===== src/rtl/lsu_pkg.sv =====
// lsu_pkg: size codes, op bit positions, state encoding and misalignment helper for the load/store unit
package lsu_pkg;
   localparam logic [1:0] SZ_BYTE = 2'b00;
   localparam logic [1:0] SZ_HALF = 2'b01;
   localparam logic [1:0] SZ_WORD = 2'b10;
   localparam int OP_WRITE_BIT = 3;
   localparam int OP_UNSIGNED_BIT = 2;
   typedef enum logic [1:0] {IDLE, ACCESS, WRITE, RESP} state_t;
   function automatic logic is_misaligned(input logic [1:0] size, input logic [1:0] off);
      return size == SZ_BYTE ? 1'b0 : size == SZ_HALF ? off[0] : off != 2'b00;
   endfunction
endpackage


===== src/rtl/lsu_if.sv =====
// lsu_if: request/response handshake plus word-organised data memory port of the load/store unit
interface lsu_if #(
   parameter int ADDR_WIDTH = 32,
   parameter int DATA_WIDTH = 32
);
   logic                  req_valid;
   logic                  req_ready;
   logic [3:0]            req_op;
   logic [ADDR_WIDTH-1:0] req_addr;
   logic [DATA_WIDTH-1:0] req_wdata;
   logic                  resp_valid;
   logic [DATA_WIDTH-1:0] resp_rdata;
   logic                  resp_error;
   logic [ADDR_WIDTH-1:0] mem_address;
   logic [DATA_WIDTH-1:0] mem_write_data;
   logic                  mem_write_enable;
   logic                  mem_read_enable;
   logic [DATA_WIDTH-1:0] mem_read_data;
   modport master(
      input  req_valid, req_op, req_addr, req_wdata, mem_read_data,
      output req_ready, resp_valid, resp_rdata, resp_error,
             mem_address, mem_write_data, mem_write_enable, mem_read_enable
   );
   modport slave(
      output req_valid, req_op, req_addr, req_wdata, mem_read_data,
      input  req_ready, resp_valid, resp_rdata, resp_error,
             mem_address, mem_write_data, mem_write_enable, mem_read_enable
   );
endinterface


===== src/rtl/lsu_align.sv =====
// lsu_align: little-endian lane extraction/extension for loads and read-modify-write merge for sub-word stores
module lsu_align import lsu_pkg::*; (
   input  logic [1:0]  size,
   input  logic        uns,
   input  logic [1:0]  off,
   input  logic [31:0] rdata,
   input  logic [31:0] wdata,
   output logic [31:0] load_data,
   output logic [31:0] merged
);
   logic [4:0]  bsh;
   logic [4:0]  hsh;
   logic [7:0]  b;
   logic [15:0] h;
   always_comb begin
      bsh = {off, 3'b000};
      hsh = {off[1], 4'b0000};
      b = 8'(rdata >> bsh);
      h = 16'(rdata >> hsh);
      load_data = size == SZ_BYTE ? {{24{~uns & b[7]}}, b}
                : size == SZ_HALF ? {{16{~uns & h[15]}}, h} : rdata;
      merged = size == SZ_BYTE ? (rdata & ~(32'h0000_00FF << bsh)) | ({24'd0, wdata[7:0]} << bsh)
             : size == SZ_HALF ? (rdata & ~(32'h0000_FFFF << hsh)) | ({16'd0, wdata[15:0]} << hsh) : wdata;
   end
endmodule


===== src/rtl/load_store_unit.sv =====
// load_store_unit: one-at-a-time load/store sequencer for a combinational-read word memory.
// Define MISALIGN_TRAP_EN to return resp_error for misaligned half/word accesses instead of masking the low bits.
module load_store_unit import lsu_pkg::*; #(
   parameter int ADDR_WIDTH = 32,
   parameter int DATA_WIDTH = 32
) (
   input logic clk,
   input logic rst_n,
   lsu_if.master bus
);
   state_t                state;
   logic [3:0]            op_q;
   logic [ADDR_WIDTH-1:0] addr_q;
   logic [DATA_WIDTH-1:0] wdata_q;
   logic [DATA_WIDTH-1:0] merged_q;
   logic [DATA_WIDTH-1:0] rdata_q;
   logic [DATA_WIDTH-1:0] load_data;
   logic [DATA_WIDTH-1:0] merged;
   logic                  err_q;
   logic                  mis;
   logic                  wr_op;
   logic                  sub;
   logic                  rd_en;
   logic                  wr_en;
   lsu_align u_align (
      .size(op_q[1:0]),
      .uns(op_q[OP_UNSIGNED_BIT]),
      .off(addr_q[1:0]),
      .rdata(bus.mem_read_data),
      .wdata(wdata_q),
      .load_data(load_data),
      .merged(merged)
   );
`ifdef MISALIGN_TRAP_EN
   assign mis = is_misaligned(op_q[1:0], addr_q[1:0]);
`else
   assign mis = 1'b0;
`endif
   // sub-word stores (size 00/01) need a read before the merged write
   always_comb begin
      wr_op = op_q[OP_WRITE_BIT];
      sub = wr_op && !op_q[1];
      rd_en = state == ACCESS && !mis && (!wr_op || sub);
      wr_en = (state == ACCESS && !mis && wr_op && !sub) || state == WRITE;
   end
   assign bus.req_ready = state == IDLE;
   assign bus.resp_valid = state == RESP;
   assign bus.resp_rdata = rdata_q;
   assign bus.resp_error = err_q;
   assign bus.mem_read_enable = rd_en;
   assign bus.mem_write_enable = wr_en;
   assign bus.mem_address = rd_en || wr_en ? {addr_q[ADDR_WIDTH-1:2], 2'b00} : '0;
   assign bus.mem_write_data = state == WRITE ? merged_q : wr_en ? wdata_q : '0;
   always_ff @(posedge clk)
      if (!rst_n) begin
         state <= IDLE;
         op_q <= '0;
         addr_q <= '0;
         wdata_q <= '0;
         merged_q <= '0;
         rdata_q <= '0;
         err_q <= 1'b0;
      end else
         case (state)
            IDLE: if (bus.req_valid) begin
               op_q <= bus.req_op;
               addr_q <= bus.req_addr;
               wdata_q <= bus.req_wdata;
               state <= ACCESS;
            end
            ACCESS: begin
               rdata_q <= wr_op || mis ? '0 : load_data;
               err_q <= mis;
               merged_q <= merged;
               state <= sub && !mis ? WRITE : RESP;
            end
            WRITE: state <= RESP;
            default: state <= IDLE;
         endcase
endmodule


===== src/flat_wrapper.sv =====
// flat-port wrapper written by rule: the top's interface ports become plain ports
module load_store_unit_flat import lsu_pkg::*;
#(
   parameter int ADDR_WIDTH = 32,
   parameter int DATA_WIDTH = 32
)
  (clk, rst_n, bus_req_valid, bus_req_op, bus_req_addr, bus_req_wdata, bus_mem_read_data, bus_req_ready, bus_resp_valid, bus_resp_rdata, bus_resp_error, bus_mem_address, bus_mem_write_data, bus_mem_write_enable, bus_mem_read_enable);
  lsu_if #(.ADDR_WIDTH(ADDR_WIDTH), .DATA_WIDTH(DATA_WIDTH)) bus_i ();
  input logic clk;
  input logic rst_n;
  input wire logic [$bits(bus_i.req_valid)-1:0] bus_req_valid;
  input wire logic [$bits(bus_i.req_op)-1:0] bus_req_op;
  input wire logic [$bits(bus_i.req_addr)-1:0] bus_req_addr;
  input wire logic [$bits(bus_i.req_wdata)-1:0] bus_req_wdata;
  input wire logic [$bits(bus_i.mem_read_data)-1:0] bus_mem_read_data;
  output wire logic [$bits(bus_i.req_ready)-1:0] bus_req_ready;
  output wire logic [$bits(bus_i.resp_valid)-1:0] bus_resp_valid;
  output wire logic [$bits(bus_i.resp_rdata)-1:0] bus_resp_rdata;
  output wire logic [$bits(bus_i.resp_error)-1:0] bus_resp_error;
  output wire logic [$bits(bus_i.mem_address)-1:0] bus_mem_address;
  output wire logic [$bits(bus_i.mem_write_data)-1:0] bus_mem_write_data;
  output wire logic [$bits(bus_i.mem_write_enable)-1:0] bus_mem_write_enable;
  output wire logic [$bits(bus_i.mem_read_enable)-1:0] bus_mem_read_enable;
  assign bus_i.req_valid = bus_req_valid;
  assign bus_i.req_op = bus_req_op;
  assign bus_i.req_addr = bus_req_addr;
  assign bus_i.req_wdata = bus_req_wdata;
  assign bus_i.mem_read_data = bus_mem_read_data;
  assign bus_req_ready = bus_i.req_ready;
  assign bus_resp_valid = bus_i.resp_valid;
  assign bus_resp_rdata = bus_i.resp_rdata;
  assign bus_resp_error = bus_i.resp_error;
  assign bus_mem_address = bus_i.mem_address;
  assign bus_mem_write_data = bus_i.mem_write_data;
  assign bus_mem_write_enable = bus_i.mem_write_enable;
  assign bus_mem_read_enable = bus_i.mem_read_enable;
  load_store_unit #(.ADDR_WIDTH(ADDR_WIDTH), .DATA_WIDTH(DATA_WIDTH)) u_core (.clk(clk), .rst_n(rst_n), .bus(bus_i));
endmodule

===== config.mk =====
export PLATFORM = ihp-sg13g2
export DESIGN_NAME = load_store_unit_flat
export DESIGN_NICKNAME = d
export VERILOG_FILES = /design/src/rtl/lsu_pkg.sv /design/src/rtl/lsu_if.sv /design/src/rtl/lsu_align.sv /design/src/rtl/load_store_unit.sv /design/src/flat_wrapper.sv
export SDC_FILE = /design/constraint.sdc
export NUM_CORES = 1
export LEC_CHECK = 0
export ABC_AREA = 1
export BUFFER_PORTS_ARGS = -buffer_cell sg13g2_buf_2
export CORE_ASPECT_RATIO = 0.5
export CORE_MARGIN = 35
export CORE_UTILIZATION = 35
export DETAILED_ROUTE_END_ITERATION = 12
export GPL_ROUTABILITY_DRIVEN = 0
export HOLD_SLACK_MARGIN = 0.1
export SYNTH_ARGS = -nofsm -noshare
export SYNTH_HDL_FRONTEND = slang
export SYNTH_HIERARCHICAL = 1
export SYNTH_SLANG_ARGS = --single-unit

===== constraint.sdc =====
create_clock -name clk -period 3.24 [get_ports clk]
set_input_delay 0.162 -clock clk [delete_from_list [all_inputs] [get_ports clk]]
set_output_delay 0.162 -clock clk [all_outputs]
set_load 0.03 [all_outputs]

==> run summary, run 1 <==
The clock period could shrink to 1.94 ns. The buffer count from post-CTS setup fixing is 0, and the number of warnings printed during yosys synthesis is 5. The first TritonRoute pass finished after 5 iterations. Cell area after technology mapping: 15,800 um2. For this design the static power due to leakage is 1580 nW. Proportion of netlist area held by the largest area contributor: 0.415. Most used standard cell by instance count after synthesis: sg13g2_nand2_1. Among all flip-flop cells after synthesis, the most frequent one is sg13g2_dfrbpq_1.

TritonCTS built the clock tree. The startpoint identified for the worst hold timing path is bus_req_addr[6]. In the final timing run, aggregate negative setup slack is 0 ns. The flow ran to the end, but the final reports show violations. Total half-perimeter wirelength after legalization and detailed placement: 36,100 um. The initial antenna violation count was 0; the overall die width was 371 um. Of all nets on the critical path, the largest fanout is 8.

The synthesis-to-layout area growth works out to 31.1%. Across the placement rows, the number of tap cells is 0. The checks that failed: max-fanout violations. The via count of the first global-routing pass is 8,984. The largest net degree at the start of global routing was 17.

STA classifies the critical path endpoint as an output pin. The overflow left after global routing is 0. The tools report the starting utilization of the core area as 0.357. Setup repair after global routing left no endpoint under its margin. For the standard-cell row count, the log shows 39. Static timing analysis puts the maximum clock frequency at 0.515 GHz. The post-synthesis average cell area is 12.7 um2. The logs give 0 for the residual DRC count and 134 for the number of clock sinks. In the synthesized netlist, the cells that appear most often are sg13g2_nand2_1, sg13g2_inv_1, sg13g2_dfrbpq_1, sg13g2_nor2_1, sg13g2_nand3_1. VDD sags by at most 12.8 mV. The largest single stage delay on the critical path is 0.22 ns. The ratio of final minimum period to clock period is 0.599, and the total length of routed wires is 44,100 um. The tools report the count of endpoints failing hold in the final timing report as 0.

The overall die area is 81,700 um2, and the net count of the finished layout is 1,769. The average via count per standard cell is 5.34, and the overall via count from detail_route is 8,917. The all-layer global routing usage was 0.0689. The layout cell share with drive strength beyond 1 was 0.184. Counting the buffers created by CTS gives 49. In this run the critical register-to-register path is launched from u_core/addr_q[1]. Number of max-fanout violations in the final report: 1. The critical path contains buffers and inverters numbering 6 combined. The run gives 0.00902 ns as the largest clock skew in the final design. The number of inserted diodes was 0; the data arrival time of the worst path was 1.78 ns.

The signal on the critical path passes through nor2_2, buf_1, buf_1, buf_1, buf_1, buf_1, buf_2. After synthesis the netlist holds a flip-flop and latch count of 134. Counting along the longest clock path gives a buffer depth of 3. Summed over all instances, the cell type with the most area after synthesis is sg13g2_dfrbpq_1. With fillers left out, the area of the finished cells amounts to 20,700 um2. The later pin in the worst-skew pair is clocked with a latency of 0.29 ns.

After technology mapping, the gate count stands at 1,249. The instance area at placement was 18,400 um2. Broken down by cell family, the worst path's largest delay share belongs to buffers and inverters.

In this run the count of I/O pins placed on the die edge is 204. The most frequent cell on the critical path was sg13g2_buf_1. The remaining antenna violation count after routing came out at 0.

After detailed routing, the Metal3 layer carries 16,600 um of wire. In the post-synthesis netlist, the biggest area contributors are sg13g2_dfrbpq_1, sg13g2_nand2_1, sg13g2_nand3_1. Path class of the lowest-slack min-delay path: in2reg. The sequential cell area fraction in the yosys report came out at 0.415. The first global-routing pass estimated 64,700 um of wire. After synthesis, the netlist uses 28 different library cells. The floorplan die height is 220 um, and the sum of routed wire segments on Metal2 is 25,700 um. Port buffering added 200 buffers.

The count of final max-slew check failures came out at 0. The tools report the kind of start point of the critical path as a flop. The worst-margin pin slew works out to 0.349 ns. The number of setup violations in the final report is 0, and the relative max-transition margin is 0.861.

After detailed routing, the average wire length per cell comes to 26.4 um. The number of maximum-capacitance constraint violations is 0, and the number of H-tree branching levels is 5. The register clock-pin slew on the reported worst setup and hold paths was 0.02 ns; the core box area was 44,300 um2. The most critical setup path has its startpoint at u_core/state[1]. The number of DRC markers after the initial detailed-route iteration is 560. Critical path class: reg2out.

The tools report the length of routed Metal4 wiring as 1830 um. The total power per unit cell area came out at 314 nW/um2. The slowest stage of the critical path is the sg13g2_dfrbpq_1 cell. In this run the clock root is driven by a sg13g2_buf_16. At the worst endpoint, the required time is 3.08 ns.
-- cells in the final DEF, fill, tap and decap left out, drive strengths merged --
master       count
nand2          295
nor2b           73
mux2             1
nor2           113
nand2b          42
a221oi           3
tiehi          134
tielo            3
inv            177
nand3          104
a22oi           15
dfrbpq         134
dlygate4sd3      6
o21ai           81
nor3            40
a21oi           82
and2             1
buf            366
-- through the flow --
| stage | utilization | setup slack [ns] | total power, W | cells | hold slack, ns |
|---|---|---|---|---|---|
| after global placement | 0.415 | 1.47 | 0.00358 | 1609 | 0.294 |
| after detailed placement | 0.415 | 1.42 | 0.00358 | 1609 | 0.299 |
| final | 0.468 | 1.30 | 0.00652 | 1670 | 0.132 |
| after global routing | 0.468 | 1.08 | 0.00676 | 1670 | 0.121 |
| after floorplan | - | 2.12 | 0.00330 | 1384 | 0.281 |
| after CTS | 0.468 | 1.25 | 0.00655 | 1670 | 0.102 |
-- cell type report --
cell class                      count  area, um2
Fill cell                        2770      23500
Clock inverter                      6       32.7
Multi-Input combinational cell    850       7230
Inverter                          171        945
Clock buffer                       49       2220
Timing Repair Buffer              323       2760
Tie cell                          137        994
Sequential cell                   134       6560
-- final timing paths --
path,to,slack (ns),cells past startpoint
setup / recovery,bus_req_ready,1.30,7
hold reg to reg,u_core/merged_q[15],0.31,2
setup reg to reg,u_core/bus.resp_rdata[20],1.34,13
hold / removal,u_core/addr_q[6],0.13,5
-- per-layer routing --
layer   up-vias  global-route usage  share of wire
Metal2     3959               0.186           0.58
Metal4        4             0.00186          0.042
Metal5        -                   0        0.00084
Metal1     4690                   -              -
Metal3      264              0.0970           0.38
-- timing repair --
action                                 4_1_cts  5_1_grt
hold buffers                                 6        0
gates resized for setup                      0        0
endpoints found under the hold margin        6        0
-- worst min-delay path, cell delays in order --
cell and delay [ns]:
sg13g2_buf_2 0.06, sg13g2_inv_1 0.03, sg13g2_nand3_1 0.07, sg13g2_nand2_1 0.04
sg13g2_nor2b_1 0.03
-- where the power goes --
part / internal [W] / switching [W] / total, W
Sequential: 0.00248 / 0.0000892 / 0.00257
Combinational: 0.000384 / 0.000623 / 0.00101
Clock: 0.00219 / 0.000751 / 0.00294
Total: 0.00506 / 0.00146 / 0.00652
-- registers in the layout, indices dropped and copies added, names as in the netlist --
register               count
u_core/addr_q             32
u_core/bus.resp_rdata     32
u_core/merged_q           32
u_core/wdata_q            32
u_core/op_q                4
u_core/state               2
-- cells by family (layout without fill, tap and decap cells) --
family	after synthesis	in the layout	synth area share
buffers and inverters	263	549	0.127
multiplexers	1	1	0.00115
AND/OR/NAND/NOR	668	668	0.349
other	2	137	0.000917
flip-flops	134	134	0.415
AO/OA/AOI/OAI	181	181	0.106
Note: power is estimated with default switching activity, not from simulation.
==> run 2, diff against run 1 <==
==> constraint.sdc (replaced) <==
create_clock -name clk -period 1.68 [get_ports clk]
set_input_delay 0.084 -clock clk [delete_from_list [all_inputs] [get_ports clk]]
set_output_delay 0.084 -clock clk [all_outputs]
set_load 0.03 [all_outputs]
==> run 2 against run 1 <==
Effect of this change: sequential share of layout area down 2.0 points; largest power group unchanged; clock skew increased by 0.0059 ns; global-route usage increased by 0.24 points; hold slack lost 0.0060 ns; the run still ends with max-fanout violations unresolved; cell count rose by 5.4%; final area increased by 6.6%; non-clock buffer count increased by 91; routed wire length up 3.4%; combinational power grew 110%; clock-buffer cell count stayed put.
==> run summary, run 2 (same netlist as run 1, synthesis figures left out) <==
The floorplan die height was 220 um (unchanged); the layout cell share with drive strength beyond 1 was 0.178 (-0.00612). The standard-cell row count is 39 (unchanged), and the clock insertion delay at the later pin of the skew report is 0.30 ns (about the same). The total length of routed wires came out at 45,600 um (+3.4%).

Count of inserted tapcells: 0 (unchanged). The register clock-pin slew on the reported worst setup and hold paths was 0.02 ns (about the same); the leakage power total was 1530 nW (-3.0%). The ratio of final minimum period to clock period works out to 0.892. The run gives 0 (unchanged) as the count of endpoints failing hold in the final timing report. The overall die width was 371 um (unchanged). The library cell used most frequently in the layout, excluding fill and tap cells, is sg13g2_nand2_1. For the number of inserted diodes, the log shows 0 (unchanged).

For the number of H-tree branching levels, the log shows 5 (unchanged). The worst-margin pin slew was 0.299 ns (-0.0503 ns); the number of detailed-route iterations in the first pass was 5 (unchanged). The count of cells along the worst register-to-register path was 8 (-5). The sum of negative setup slack is 0 ns (unchanged), and the maximum fanout count along the critical path is 7 (-1). STA classifies the critical path endpoint as an output pin. The count of boundary I/O pins is 204 (unchanged), and the average via count per standard cell is 5.32 (-0.35%). The remaining antenna violation count after routing is 0 (unchanged), and the worst-case setup margin in the final layout is 0.181 ns (-1.12 ns). For the data arrival time of the worst path, the log shows 1.41 ns (-0.37 ns). The logs give 0.499 (+0.0308) for the share of the core filled with cells in the final layout and 3 (unchanged) for the worst-case clock buffer depth. The total power per unit cell area is 576 nW/um2 (+83%). The run gives 1 (unchanged) as the number of max-fanout violations in the final report.

The number of DRC markers after the initial detailed-route iteration was 514 (-8.2%). The path class of the lowest-slack min-delay path was in2reg. The top achievable clock speed was 0.667 GHz. Number of I/O port buffers: 200 (unchanged). The relative max-transition margin came out at 0.881 (+0.0201). The worst setup path is launched from a flop. The tools report the number of cells in the design after placement as 1,625 (+0.99%). The overall die area is 81,700 um2 (unchanged). Setup repair after global routing left no endpoint under its margin. The largest vdd supply drop came out at 16.8 mV (+31%).

The root buffer cell chosen for the clock tree is sg13g2_buf_16. The net count of the finished layout came out at 1,860 (+5.1%). The run gives 2,640 (-4.7%) as the total of fill cells in the finished design. For the number of maximum-capacitance constraint violations, the log shows 0 (unchanged). The run finished, with violations left.

Critical path class: reg2out. For the required arrival time at the worst endpoint, the log shows 1.60 ns (-1.48 ns). The tools report the largest clock skew in the final design as 0.0150 ns (+0.00595 ns). The run gives 36,000 um (-0.20%) as the total half-perimeter wirelength after legalization and detailed placement. Hold path depth: 5 (unchanged).

Subtracting the final worst setup slack from the clock period gives 1.50 ns. Overall via count from detail_route: 9,370 (+5.1%). The largest net degree at the start of global routing came out at 17 (unchanged).

The starting utilization of the core area came out at 0.357 (unchanged). The initial antenna violation count was 0 (unchanged); the synthesis-to-layout area growth was 39.8%. The run gives 66,700 um (+3.0%) as the first-pass GRT wire length. The tools report the buffer count from post-CTS setup fixing as 0 (unchanged). Core box area: 44,300 um2 (unchanged).

The number of setup violations in the final report was 0 (unchanged). The run gives 0.0713 (+0.00243) as the all-layer global routing usage. The checks that failed: max-fanout violations.

TritonCTS built the clock tree. The detail-routed net length per standard cell works out to 25.9 um (-1.9%). The tools report the residual DRC count as 0 (unchanged). The overflow left after global routing was 0 (unchanged). The tools report the final total power as 0.0127 W (+95%).

The run gives 9,303 (+3.6%) as the via count of the first global-routing pass. The library cells used most frequently in the layout, excluding fill and tap cells, are sg13g2_nand2_1, sg13g2_buf_2, sg13g2_inv_1, sg13g2_dfrbpq_1, sg13g2_tiehi. The number of non-filler instances in the completed layout is 1,761 (+5.4%), and the setup slack after placement is 0.259 ns (-1.17 ns). The run gives 49 (unchanged) as the clock buffer count from CTS.

The number of clock sinks was 134 (unchanged). For the count of final max-slew check failures, the log shows 0 (unchanged).
run 2: metrics by stage:
stage	hold slack [ns]	cell area, um2
5_1_grt	0.109	22100
3_5_place_dp	0.298	18500
3_3_place_gp	0.297	18500
6_report	0.126	22100
2_1_floorplan	0.269	16800
4_1_cts	0.100	22100
run 2: worst max-delay path, stage by stage (launching register included):
cell	delay, ns
sg13g2_dfrbpq_1	0.21
sg13g2_inv_1	0.08
sg13g2_nand2_1	0.16
sg13g2_and2_1	0.20
sg13g2_buf_1	0.12
sg13g2_buf_1	0.12
sg13g2_nor2_1	0.09
sg13g2_buf_2	0.14
run 2: report_power, final:
part	total, W	internal [W]	switching (W)
combinational	0.00209	0.000855	0.00123
sequential	0.00496	0.00479	0.000166
clock	0.00569	0.00423	0.00146
run 2: final timing paths:
| kind | startpoint | to | slack [ns] |
|---|---|---|---|
| worst max-delay path | u_core/state[0] | bus_mem_address[16] | 0.18 |
| worst min register to register | u_core/merged_q[16] | u_core/merged_q[16] | 0.30 |
| worst min-delay path | bus_mem_read_data[22] | u_core/bus.resp_rdata[22] | 0.13 |
| worst max register to register | u_core/op_q[1] | u_core/bus.resp_rdata[6] | 0.20 |
run 2: repair_timing:
| action | 4_1_cts | 5_1_grt |
|---|---|---|
| gates resized for setup | 0 | 0 |
| hold buffers | 81 | 0 |
| hold endpoints to repair | 83 | 0 |
| setup endpoints to repair | 0 | 0 |
run 2: layer usage:
| layer | global-route usage | part of all wire | wire [um] | vias up |
|---|---|---|---|---|
| Metal2 | 0.189 | 0.57 | 26100 | 4207 |
| Metal1 | - | - | - | 4881 |
| Metal5 | 0 | 0.0011 | 49 | - |
| Metal4 | 0.00232 | 0.044 | 2020 | 3 |
| Metal3 | 0.103 | 0.38 | 17500 | 279 |
run 2: area by class of cell:
cell class / instances / area, um2 / share of cell area
clock buffers: 49 / 2220 / 0.101
clock inverters: 6 / 32.7 / 0.00148
inverters: 171 / 945 / 0.0427
multi-input cells: 850 / 7230 / 0.327
flip-flops and latches: 134 / 6560 / 0.297
tie cells: 137 / 994 / 0.0450
repair buffers: 414 / 4130 / 0.187
==> run 3, diff against run 2 <==
--- a/config.mk
+++ b/config.mk
@@ -15,5 +15,4 @@
 export HOLD_SLACK_MARGIN = 0.1
 export SYNTH_ARGS = -nofsm -noshare
 export SYNTH_HDL_FRONTEND = slang
-export SYNTH_HIERARCHICAL = 1
 export SYNTH_SLANG_ARGS = --single-unit
==> run 3 against run 2 <==
Effect of this change: the run still ends with max-fanout violations unresolved; clock power barely moved; clock skew fell by 0.0048 ns; fmax fell by 1.9%.
==> run summary, run 3 <==
The run finished, with violations left. The final reports fail on max-fanout violations. The total length of routed wires is 43,800 um (-4.0%).

Leaving out fill and tap cells, the most frequent cells in the layout are sg13g2_buf_2, sg13g2_a21oi_1, sg13g2_o21ai_1, sg13g2_inv_1. The average via count per standard cell was 5.51 (+3.6%); the instance area at placement was 16,900 um2 (-9.0%). For the count of endpoints failing hold in the final timing report, the log shows 0 (unchanged). The overall via count from detail_route is 8,341 (-11%).

The run gives 8,264 (-11%) as the via count of the first global-routing pass. The startpoint identified for the worst register-to-register timing path is u_core.state[1]. The post-route standard cell area excluding fillers came out at 20,600 um2 (-7.1%).

The number of inserted diodes is 0 (unchanged), and the number of maximum-capacitance constraint violations is 0 (unchanged). Origin of the worst min-delay path: bus_mem_read_data[11]. The path with the worst hold slack has its endpoint at u_core.merged_q[11].

The net count of the finished layout came out at 1,612 (-13%). The sequential cell area fraction in the yosys report was 0.465 (+0.0503); the number of DRC markers after the initial detailed-route iteration was 599 (+17%). Sorting the synthesized cells by area gives the leading types as sg13g2_dfrbpq_1, sg13g2_a21oi_1, sg13g2_o21ai_1. Synthesis-to-layout area growth: 45.7%. The tools report the all-layer global routing usage as 0.0739 (+0.00260). The number of clock sinks came out at 134 (unchanged). By area, the combinational part of the netlist is dominated by compound AO/OA/AOI/OAI gates. The logs give 25,100 um (-3.9%) for the sum of routed wire segments on Metal2 and 14,100 um2 (-11%) for the cell area after technology mapping. The number of distinct standard cells referenced by the synthesized netlist is 27 (-3.6%), and the multi-input combinational cell area is 5870 um2 (-19%). The number of max-fanout violations in the final report is 1 (unchanged), and the worst-margin pin slew is 0.393 ns (+0.0944 ns). Signal routing reaches up to Metal5.

The number of setup violations in the final report is 0 (unchanged). The largest vdd supply drop came out at 17.9 mV (+6.5%). The run gives 0.654 GHz (-1.9%) as the top achievable clock speed. For the largest clock skew in the final design, the log shows 0.0102 ns (-0.00477 ns).

The tools report the count of final max-slew check failures as 0 (unchanged). The minimum period implied by the final worst setup slack is 1.53 ns (+0.0297 ns). The multiplexer fraction of the synthesized cell area came out at 0 (-0.00115). The detailed-routed wire length on Metal3 came out at 17,000 um (-2.5%). The number of warnings printed during yosys synthesis is 1 (-4), and the simple-gate share of the synthesized area is 0.172 (-0.177). The commonest cells after synthesis are sg13g2_a21oi_1, sg13g2_o21ai_1, sg13g2_dfrbpq_1, sg13g2_nand2_1, sg13g2_inv_1. TritonCTS built the clock tree.

The root buffer cell chosen for the clock tree is sg13g2_buf_16. The starting utilization of the core area came out at 0.366 (+0.00836). For the first-pass GRT wire length, the log shows 63,000 um (-5.6%).

Most used standard cell by instance count after synthesis: sg13g2_a21oi_1. The number of synthesized register bits came out at 134 (unchanged). The worst setup path is launched from a flop. The required arrival time at the worst endpoint is 1.60 ns (about the same), and the minimum setup slack among reg-to-reg paths is 0.16 ns (-0.04 ns). The ratio of final minimum period to clock period was 0.910 (+0.0177). The post-synthesis cell count came out at 1,001 (-20%).

The count of boundary I/O pins is 204 (unchanged). The tools report the overflow left after global routing as 0 (unchanged). The largest net degree at the start of global routing came out at 17 (unchanged). The count of inserted tapcells is 0 (unchanged), and the core box area is 38,600 um2 (-13%).

The leakage power total is 1280 nW (-17%), and the residual DRC count is 0 (unchanged). Proportion of netlist area held by the largest area contributor: 0.465 (+0.0503). The register clock-pin slew on the reported worst setup and hold paths is 0.02 ns (about the same).

Worst-case clock buffer depth: 3 (unchanged). The critical path is of the reg2out type. Post-synthesis average cell area: 14.1 um2 (+11%). The run gives 1,513 (-14%) as the number of non-filler instances in the completed layout.

The sequential cell area is 6560 um2 (unchanged), and the XOR/XNOR share of the synthesized area is 0 (unchanged). The overall die width is 354 um (-4.5%). The number of detailed-route iterations in the first pass was 4 (-1).

Worst hold slack: 0.135 ns (+0.00835 ns). The run gives 1,369 (-16%) as the number of cells in the design after placement. The number of H-tree branching levels is 5 (unchanged).

The total half-perimeter wirelength after legalization and detailed placement was 34,700 um (-3.6%); the overall die area was 75,000 um2 (-8.1%). Share of the core filled with cells in the final layout: 0.532 (+0.0332). The maximum fanout count along the critical path is 6 (-1). For the data arrival time of the worst path, the log shows 1.44 ns (+0.03 ns). The cell type with the highest aggregate area in the netlist was sg13g2_dfrbpq_1. Floorplan die height: 212 um (-3.8%).

The run gives 0.843 (-0.0376) as the relative max-transition margin. STA classifies the critical path endpoint as an output pin. For the clock buffer count from CTS, the log shows 49 (unchanged). The standard-cell row count came out at 36 (-7.7%). The count of cells along the worst register-to-register path was 7 (-1); the compound-cell area share of the yosys netlist was 0.243 (+0.137). The tools report the remaining antenna violation count after routing as 0 (unchanged).

Setup repair after global routing could not meet its margin everywhere. The library cell used most frequently in the layout, excluding fill and tap cells, is sg13g2_buf_2. The total power per unit cell area works out to 604 nW/um2 (+4.9%).

The initial antenna violation count was 0 (unchanged); the hold path depth was 4 (-1). Number of I/O port buffers: 200 (unchanged). The endpoint identified for the worst register-to-register timing path is u_core.addr_q[8]. The length of routed Metal4 wiring is 1670 um (-18%), and the clock insertion delay at the later pin of the skew report is 0.29 ns (about the same). The commonest register cell after synthesis is sg13g2_dfrbpq_1. The path class of the lowest-slack min-delay path was in2reg. The layout cell share with drive strength beyond 1 came out at 0.233 (+0.0543). The total of fill cells in the finished design was 2,200 (-17%); the detail-routed net length per standard cell was 29.0 um (+12%).
## run 3: cell count changes in the layout (fill, tap and decap cells not counted), sizes merged, moves of 17 or more
cell    previous run  this run
a21oi             82       175
buf              382       365
inv              177       145
nand2            295       177
nand2b            42        13
nand3            104        31
nor2             113        63
nor2b             73         4
nor3              40         4
o21ai             81       150
## run 3: per-layer routing
metal / track usage / vias to the layer above
Metal4: 0.00151 / 4
Metal5: 0 / -
Metal2: 0.199 / 3823
Metal3: 0.105 / 261
Metal1: - / 4253
## run 3: layout make-up
class | count | share of cell area
sequential | 134 | 0.319
multi-input combinational | 648 | 0.286
timing repair buffer | 400 | 0.199
clock buffer | 49 | 0.108
tie | 137 | 0.0484
inverter | 139 | 0.0380
clock inverter | 6 | 0.00159
## run 3: worst max-delay path, stage by stage (launching register included)
cell	delay, ns
sg13g2_dfrbpq_1	0.21
sg13g2_inv_2	0.05
sg13g2_nor2_2	0.14
sg13g2_inv_4	0.06
sg13g2_nor3_2	0.13
sg13g2_buf_2	0.13
sg13g2_buf_2	0.09
sg13g2_nand2_1	0.05
sg13g2_o21ai_1	0.10
sg13g2_buf_2	0.19
## run 3: logic make-up after synthesis
kind of cell,count (synthesis)
AOI/OAI and AO/OA,356
DFF,134
and+or+nand+nor,292
other,2
buffers and inverters,217
## run 3: report_power, final
group / switching (W) / internal (W)
Sequential: 0.000143 / 0.00478
Combinational: 0.00116 / 0.000645
Clock: 0.00146 / 0.00423
## run 3: worst max path at each step
stage                                 from                   endpoint  slack, ns  cells past startpoint
after detailed placement   u_core.state[0]     bus_mem_write_data[26]       0.19                      9
after floorplan            u_core.state[1]          u_core.addr_q[10]       0.62                      6
after global routing       u_core.state[1]        bus_mem_address[13]     -0.004                      6
after global placement    u_core.addr_q[1]  u_core.bus.resp_rdata[24]       0.34                      9
final                      u_core.state[0]     bus_mem_write_data[15]       0.15                      9
after CTS                  u_core.state[0]        bus_mem_address[22]       0.05                      7
## run 3: what timing repair did
item,in CTS,in global routing
endpoints found under the hold margin,84,0
hold buffers,84,0
setup endpoints to repair,22,34
pin swaps,1,2
resized for setup,0,6
setup buffers,3,2
## run 3: stage by stage
stage | setup WS [ns] | setup TNS (ns) | total power, W
2_1_floorplan | 0.617 | 0 | 0.00605
3_5_place_dp | 0.191 | 0 | 0.00660
6_report | 0.151 | 0 | 0.0124
5_1_grt | -0.00430 | -0.00430 | 0.0128
4_1_cts | 0.0528 | 0 | 0.0124
3_3_place_gp | 0.337 | 0 | 0.00658
